===== src/rtl/uart_rx_pkg.sv =====
// Shared types and constants for the UART RX deserialiser.
package uart_rx_pkg;

  // Frame position of the receiver.
  typedef enum logic [1:0] {
    IDLE   = 2'd0,
    DATA   = 2'd1,
    PARITY = 2'd2,
    STOP   = 2'd3
  } rx_state_t;

  // Parity mode encodings for parity_odd.
  localparam logic PAR_EVEN = 1'b0;
  localparam logic PAR_ODD  = 1'b1;

  // Supported DATA_BITS range.
  localparam int unsigned DATA_BITS_MIN = 5;
  localparam int unsigned DATA_BITS_MAX = 9;

endpackage : uart_rx_pkg


===== src/rtl/uart_rx_bitcnt.sv =====
// Frame-position counter: clears on start, counts data-bit shifts and flags
// the shift that completes the data field.
module uart_rx_bitcnt #(
  parameter int unsigned CNT_W = 4,
  parameter int unsigned TERM  = 8
) (
  input  logic             clock,
  input  logic             reset,
  input  logic             clear,
  input  logic             inc,
  output logic [CNT_W-1:0] cnt,
  output logic             tc_c
);

  logic [CNT_W-1:0] cnt_q;
  logic [CNT_W-1:0] cnt_d;

  // Next count: clear has priority over increment.
  always_comb begin
    cnt_d = cnt_q;
    if (clear) begin
      cnt_d = '0;
    end else if (inc) begin
      cnt_d = cnt_q + CNT_W'(1);
    end
  end

  // Count register with synchronous reset.
  always_ff @(posedge clock) begin
    if (reset) begin
      cnt_q <= '0;
    end else begin
      cnt_q <= cnt_d;
    end
  end

  assign cnt  = cnt_q;
  // High while the next data shift is the last one of the data field.
  assign tc_c = (cnt_q == CNT_W'(TERM - 1));

endmodule : uart_rx_bitcnt


===== src/rtl/uart_rx_deser.sv =====
// UART RX deserialiser: assembles DATA_BITS LSB-first from timing-engine
// strobes, checks optional parity and the stop bit, and presents a registered
// word with done/error flags.
// Optional feature macro: UART_RX_OVERRUN_EN (unread/overrun tracking with ack).
module uart_rx_deser
  import uart_rx_pkg::*;
#(
  parameter int unsigned DATA_BITS = 8,
  parameter int unsigned BIT_CNT_W = 4
) (
  input  logic                 clock,
  input  logic                 reset,
  input  logic                 start,
  input  logic                 shift,
  input  logic                 rx,
  input  logic                 parity_en,
  input  logic                 parity_odd,
  input  logic                 ack,
  output logic [DATA_BITS-1:0] data,
  output logic                 done,
  output logic                 busy,
  output logic                 parity_err,
  output logic                 frame_err,
  output logic                 overrun
);

  rx_state_t            state_q, state_d;
  logic [DATA_BITS-1:0] sr_q, sr_d;
  logic                 par_bit_q, par_bit_d;
  logic                 par_en_l_q, par_en_l_d;
  logic                 par_odd_l_q, par_odd_l_d;
  logic [DATA_BITS-1:0] data_q, data_d;
  logic                 done_q, done_d;
  logic                 busy_q, busy_d;
  logic                 parity_err_q, parity_err_d;
  logic                 frame_err_q, frame_err_d;

  logic                 cnt_clr_c;
  logic                 cnt_inc_c;
  logic                 cnt_tc_c;
  logic                 complete_c;
  logic                 exp_par_c;
  logic [BIT_CNT_W-1:0] unused_bit_cnt;

  uart_rx_bitcnt #(
    .CNT_W (BIT_CNT_W),
    .TERM  (DATA_BITS)
  ) u_bitcnt (
    .clock (clock),
    .reset (reset),
    .clear (cnt_clr_c),
    .inc   (cnt_inc_c),
    .cnt   (unused_bit_cnt),
    .tc_c  (cnt_tc_c)
  );

  // Parity bit the sender should have produced for the assembled word.
  assign exp_par_c = (^sr_q) ^ (par_odd_l_q == PAR_ODD);

  // Next-state, shift register and completion-flag logic; start beats shift.
  always_comb begin
    state_d      = state_q;
    sr_d         = sr_q;
    par_bit_d    = par_bit_q;
    par_en_l_d   = par_en_l_q;
    par_odd_l_d  = par_odd_l_q;
    data_d       = data_q;
    done_d       = 1'b0;
    parity_err_d = parity_err_q;
    frame_err_d  = frame_err_q;
    cnt_clr_c    = 1'b0;
    cnt_inc_c    = 1'b0;
    complete_c   = 1'b0;

    if (start) begin
      state_d     = DATA;
      cnt_clr_c   = 1'b1;
      par_en_l_d  = parity_en;
      par_odd_l_d = parity_odd;
    end else if (shift) begin
      unique case (state_q)
        IDLE: begin
          state_d = IDLE;
        end
        DATA: begin
          sr_d      = {rx, sr_q[DATA_BITS-1:1]};
          cnt_inc_c = 1'b1;
          if (cnt_tc_c) begin
            state_d = par_en_l_q ? PARITY : STOP;
          end
        end
        PARITY: begin
          par_bit_d = rx;
          state_d   = STOP;
        end
        STOP: begin
          complete_c   = 1'b1;
          state_d      = IDLE;
          data_d       = sr_q;
          frame_err_d  = ~rx;
          parity_err_d = par_en_l_q & (par_bit_q != exp_par_c);
          done_d       = 1'b1;
        end
        default: begin
          state_d = IDLE;
        end
      endcase
    end

    busy_d = (state_d != IDLE);
  end

  // Frame state, shift register and output registers.
  always_ff @(posedge clock) begin
    if (reset) begin
      state_q      <= IDLE;
      sr_q         <= '0;
      par_bit_q    <= 1'b0;
      par_en_l_q   <= 1'b0;
      par_odd_l_q  <= PAR_EVEN;
      data_q       <= '0;
      done_q       <= 1'b0;
      busy_q       <= 1'b0;
      parity_err_q <= 1'b0;
      frame_err_q  <= 1'b0;
    end else begin
      state_q      <= state_d;
      sr_q         <= sr_d;
      par_bit_q    <= par_bit_d;
      par_en_l_q   <= par_en_l_d;
      par_odd_l_q  <= par_odd_l_d;
      data_q       <= data_d;
      done_q       <= done_d;
      busy_q       <= busy_d;
      parity_err_q <= parity_err_d;
      frame_err_q  <= frame_err_d;
    end
  end

`ifdef UART_RX_OVERRUN_EN
  logic unread_q, unread_d;
  logic overrun_q, overrun_d;

  // Unread/overrun tracking; a completion coincident with ack never overruns.
  always_comb begin
    unread_d  = unread_q;
    overrun_d = overrun_q;
    if (complete_c) begin
      unread_d = 1'b1;
    end else if (ack) begin
      unread_d = 1'b0;
    end
    if (ack) begin
      overrun_d = 1'b0;
    end else if (complete_c && unread_q) begin
      overrun_d = 1'b1;
    end
  end

  // Overrun state registers.
  always_ff @(posedge clock) begin
    if (reset) begin
      unread_q  <= 1'b0;
      overrun_q <= 1'b0;
    end else begin
      unread_q  <= unread_d;
      overrun_q <= overrun_d;
    end
  end

  assign overrun = overrun_q;
`else
  logic unused_ack;
  logic unused_complete;

  assign unused_ack      = ack;
  assign unused_complete = complete_c;
  assign overrun         = 1'b0;
`endif

  assign data       = data_q;
  assign done       = done_q;
  assign busy       = busy_q;
  assign parity_err = parity_err_q;
  assign frame_err  = frame_err_q;

endmodule : uart_rx_deser


===== config.mk =====
export PLATFORM = ihp-sg13g2
export DESIGN_NAME = uart_rx_deser
export DESIGN_NICKNAME = d
export VERILOG_FILES = /design/src/rtl/uart_rx_pkg.sv /design/src/rtl/uart_rx_bitcnt.sv /design/src/rtl/uart_rx_deser.sv
export SDC_FILE = /design/constraint.sdc
export NUM_CORES = 1
export LEC_CHECK = 0
export BUFFER_PORTS_ARGS = -buffer_cell sg13g2_buf_4
export CAP_MARGIN = 10
export CORE_MARGIN = 20
export CORE_UTILIZATION = 50
export CTS_CLUSTER_DIAMETER = 80
export DETAILED_ROUTE_END_ITERATION = 16
export PLACE_DENSITY = 0.73
export SYNTH_ARGS = -nofsm -noshare
export SYNTH_HDL_FRONTEND = slang
export SYNTH_HIERARCHICAL = 1
export SYNTH_SLANG_ARGS = --single-unit

===== constraint.sdc =====
create_clock -name clock -period 2.8 [get_ports clock]
set_clock_uncertainty 0.05 [all_clocks]
set_input_delay 0.56 -clock clock [delete_from_list [all_inputs] [get_ports clock]]
set_output_delay 0.56 -clock clock [all_outputs]
set_load 0.01 [all_outputs]

-- Word-level counts from Yosys, hierarchy flattened
Index checks and enable logic that the tools add are counted.
- input port bits: 8
- output and inout bits: 13
- flip-flop bits (word level): 29
- add/sub/neg operators: 1
- reductions and logical operators: 9
- bitwise logic cells: 5
- equality and inequality tests: 5
- muxes and demuxes: 10
- operators with widths (cell ; count):
    $reduce_and 3->1 ; 3
    $reduce_xor 8->1 ; 1
    $mux 1 ; 6
    $mux 2 ; 3
    $pmux 2 s3 ; 1
    $add 4x1->4 const B ; 1
    $eq 2x2->1 const B ; 2
    $eq 4x3->1 const B ; 1
    $reduce_or 2->1 ; 2
    $not 1->1 ; 3
    $reduce_or 3->1 ; 1
    $eq 2x1->1 const B ; 1
    $logic_not 2->1 ; 1
    $reduce_bool 2->1 ; 1
    $and 1x1->1 ; 1
    $ne 1x1->1 ; 1
    $xor 1x1->1 ; 1

-- Depth between registers and ports, before layout
- depth after elaboration: 6
- depth in mapped cells: 6
- mapped depth without buffers: 6

-- By module
The synthesis kept the hierarchy.
- by module, submodules not included (module ; cells each ; area an instance (sq um) ; instances ; seq. area each (sq um)):
    uart_rx_deser ; 131 ; 2173.7 ; 1 ; 1224.7
    uart_rx_bitcnt ; 18 ; 352.0 ; 1 ; 196.0

-- Least setup slack after synthesis
OpenSTA, ideal clock, no wires.
- path kind: input to register
- from: in start
- to: reg u_bitcnt.cnt_q[3] (netlist: u_bitcnt/cnt[3])
- cell stages on the path: 6
- slack: 1356 ps
- path buffers: 1
- arrival: 1268 ps
- required time: 2624 ps
- path through: nand3b_1 buf_4 nor2_2 nand4_1 xnor2_1 nor3_2
- elaborated cells between the ends (all ways): 3
- classes of those cells: mux (2); reduce/logical (1)
- RTL lines (what ; line ; RTL):
    start: declaration ; uart_rx_deser.sv:13 ; input logic start,
    $mux 1 ; uart_rx_deser.sv:75 ; if (start) begin
    via cnt_inc_c ; uart_rx_deser.sv:39 ; logic cnt_inc_c;
    end signal: assignment ; uart_rx_bitcnt.sv:33 ; cnt_q <= cnt_d;
    end: declaration ; uart_rx_bitcnt.sv:15 ; logic [CNT_W-1:0] cnt_q;
The timed path passes the listed nets, and every way through them passes these cells.
A chain may end at the register's enable or synchronous reset.

-- Worst setup path in the final report
- from: in start
- to: reg parity_err_q (netlist: parity_err)
- cells in the longest elaborated chain, start to end: 2
- RTL lines (what ; line ; RTL):
    $not 1->1 (no line) ; -- ;
    $reduce_and 3->1 (no line) ; -- ;
    end signal: assignment ; uart_rx_deser.sv:135 ; parity_err_q <= parity_err_d;
    end: declaration ; uart_rx_deser.sv:35 ; logic parity_err_q, parity_err_d;
No other way between the ends.

==> summary.md <==
| Metric | Value |
|---|---|
| Row count | 18 |
| Hold Vio Cnt, Final | 0 |
| CP Capture Type | flop |
| Setup repair after global routing missed its margin | false |
| Drt via density | ~5.1 |
| Average cell area after synthesis | 16.95 um2 |
| Post-Place Cell Area | approximately 0.003 mm2 |
| Post-synthesis register bit count | 29 |
| Vias in the first global route | between 1,000 and 1,500 |
| Most common cell after layout, fill and taps aside | sg13g2_nand2_1 |
| Die X-Extent | around 110 um |
| Longest Clk Path Bufs | 2 |
| Number of design rule violations left after detail routing | 0 |
| Sequential element share of the synthesized area | between 50% and 60% |
| Hold slack final | between 200 and 300 ps |
| Pin count of the biggest net entering global routing | 9 |
| Routed Wire Length | between 3000 and 4000 um |
| Tightest slew margin relative to the limit | roughly 90% |
| CTS H-tree depth | 3 |
| Number of well taps | 0 |
| Area enclosed by the die boundary | between 0.01 and 0.015 mm2 |
| Number of buffers added on ports | 18 |
| Setup slack on the worst flop-to-flop path | 1620 ps |
| Effective utilization at floorplan | between 50% and 60% |
| Min-delay worst type | reg -> reg |
| Number of DRC markers in iteration 0 | 44 |
| Number of sinks handled by clock tree synthesis | 29 |
| Netlist cell types | 24 |
| Crit path launch type | input pin |
| Dominant combinational cell family by area after synthesis | simple AND/OR/NAND/NOR gates |
| Total GRT Usage | under 10% |
| Number of cell instances on the worst register-to-register path | 5 |
| Final-report setup violation count | 0 |
| Vias after detailed routing | between 1,000 and 1,500 |
| Status | finished clean |
| Commonest non-fill, non-tap cells in the layout | sg13g2_nand2_1 (32), sg13g2_dfrbpq_1 (29), sg13g2_tiehi (29) |
| Final Slew Violations | 0 |
| Worst-Margin Slew | ~190 ps |
| Max-fanout violation count | 0 |
| Power density over the cells | around 260 mW/mm2 |
| Number of max-capacitance violations reported | 0 |
| Clock transition time at the flip-flop clock pins of the worst setup and hold paths | 30 ps |
| Hpwl dp | 2983 um |
| Complex-gate fraction of the synthesized area | between 10 and 15% |
| Count of TritonRoute iterations in the first routing pass | 4 |
| Util after Layout | 65.31% |
| Gate Count Post-Synth | between 100 and 150 |
| Mapped Area | around 0.0025 mm2 |
| CTS Root Buffer Type | sg13g2_buf_4 |
| Die H | between 100 and 150 um |
| Final-layout setup total negative slack | 0 ps |
| GRT Residual Overflow | 0 |
| Post-placement setup slack | 1229 ps |
| Final total power | 0.8087 mW |
| Xor and xnor fraction of the mapped netlist area | ~7% |
| Required time of the worst setup path | 2830 ps |
| VDD IR-drop max | between 1 and 1.5 mV |
| I/O Pins | 21 |
| Total of warnings raised by yosys | 4 |
| Skew-Pair Late Insertion Delay | 210 ps |
| Clock tree from TritonCTS | built |
| Final antenna diode count | 0 |
| Final-stage net count | roughly 220 |
| Max Freq | ~0.74 GHz |
| Final worst-path setup slack | between 1000 and 1500 ps |
| Core outline area | 0.004801 mm2 |
| Simple-gate share of the synthesized area | between 15 and 20% |
| Hold path cells | 2 |
| Post-placement cell count | between 150 and 200 |
| Leak pwr | between 100 and 150 nW |
| Layout Cells excl Fill | 208 |
| Worst EP arrival | approximately 1400 ps |
| Growth of design area from synthesis to finish | 24.14% |
| Average wire per cell in the routed design | about 18 um |
| Number of antenna violations at the first check in global routing | 0 |
| Ranking of synthesized cells by area | sg13g2_dfrbpq_1 (56%), sg13g2_nand2_1 (9.2%), sg13g2_a21oi_1 (8.3%) |
| Crit Path Max Fanout | 6 |
| First-pass GRT wire length | around 6500 um |
| Post-CTS setup repair buffer count | 0 |
| Crit path kind | in -> reg |
| Mux cell area share after synthesis | less than 1% |
| Fraction of the cycle the final worst path needs | 48.50% |
| GP Congestion | 0.4835 |
| Share of final-layout standard cells stronger than drive strength 1 | between 10 and 15% |
| Post-route ant nets | 0 |
| Top-area cell type share of the netlist area | a little under three fifths |
| # hold bufs at CTS | 0 |
| Final instance area | around 0.0031 mm2 |
| Cell taking the most area after synthesis | sg13g2_dfrbpq_1 |
| # resized after CTS | 0 |
| Inserted Clock Buffers | 9 |
| Shortest clock period the worst path allows after layout | about 1400 ps |
==> per-layer routing <==
metal	wire [um]	global-route usage, %	share of wire (%)	vias to the layer above
Metal5	0	0	0	-
Metal2	2113	13.40	56	456
Metal4	22	0	0.58	0
Metal1	-	-	-	601
Metal3	1634	6.980	43	2
==> cell usage after synthesis, drive strengths merged <==
| cell type | n |
|---|---|
| a21oi | 23 |
| o21ai | 13 |
| mux2 | 1 |
| nor3 | 6 |
| xnor2 | 10 |
| xor2 | 2 |
| inv | 7 |
| tiehi | 2 |
| or4 | 1 |
| and4 | 1 |
| or2 | 1 |
| nand3 | 2 |
| tielo | 1 |
| nand4 | 2 |
| nor2 | 3 |
| buf | 8 |
| nand3b | 3 |
| dfrbpq | 29 |
| nand2 | 32 |
| and2 | 2 |
==> final timing paths <==
path,startpoint,endpoint
worst min-delay path,data[5],data[5]
worst min register to register,data[5],data[5]
worst max-delay path,start,parity_err
worst max register to register,state_q[0],parity_err
==> kinds of logic after synthesis <==
group | count (synthesis)
simple gates | 53
compound gates | 36
flops | 29
buf+inv | 15
xor+xnor | 12
other cells | 3
mux | 1
==> worst max-delay path: stages <==
cell and delay, ps:
sg13g2_buf_4 70, sg13g2_nand3b_1 200, sg13g2_or2_2 210, sg13g2_or4_1 190
sg13g2_mux2_1 120, sg13g2_o21ai_1 40
==> power by group <==
group	total (mW)	internal [mW]	switching [mW]
Sequential	0.567	0.564	0.00239
Clock	0.216	0.120	0.0954
Combinational	0.0263	0.00937	0.0169
Total	0.809	0.694	0.115
==> cell type report <==
class,count,area [um2]
fill,249,1666
sequential,29,1421
multi-input combinational,102,978.0
timing repair buffer,28,333.9
tie,30,217.7
clock buffer,9,130.6
inverter,7,38.10
clock inverter,3,16.33
==> sequential cells by signal (all words and copies together) (netlist names) <==
signal        cells
par_odd_l_q       1
par_en_l_q        1
busy              1
done              1
u_bitcnt/cnt      4
sr_q              8
frame_err         1
parity_err        1
state_q           2
par_bit_q         1
data              8
No activity file was read; power rests on OpenSTA's default activity.
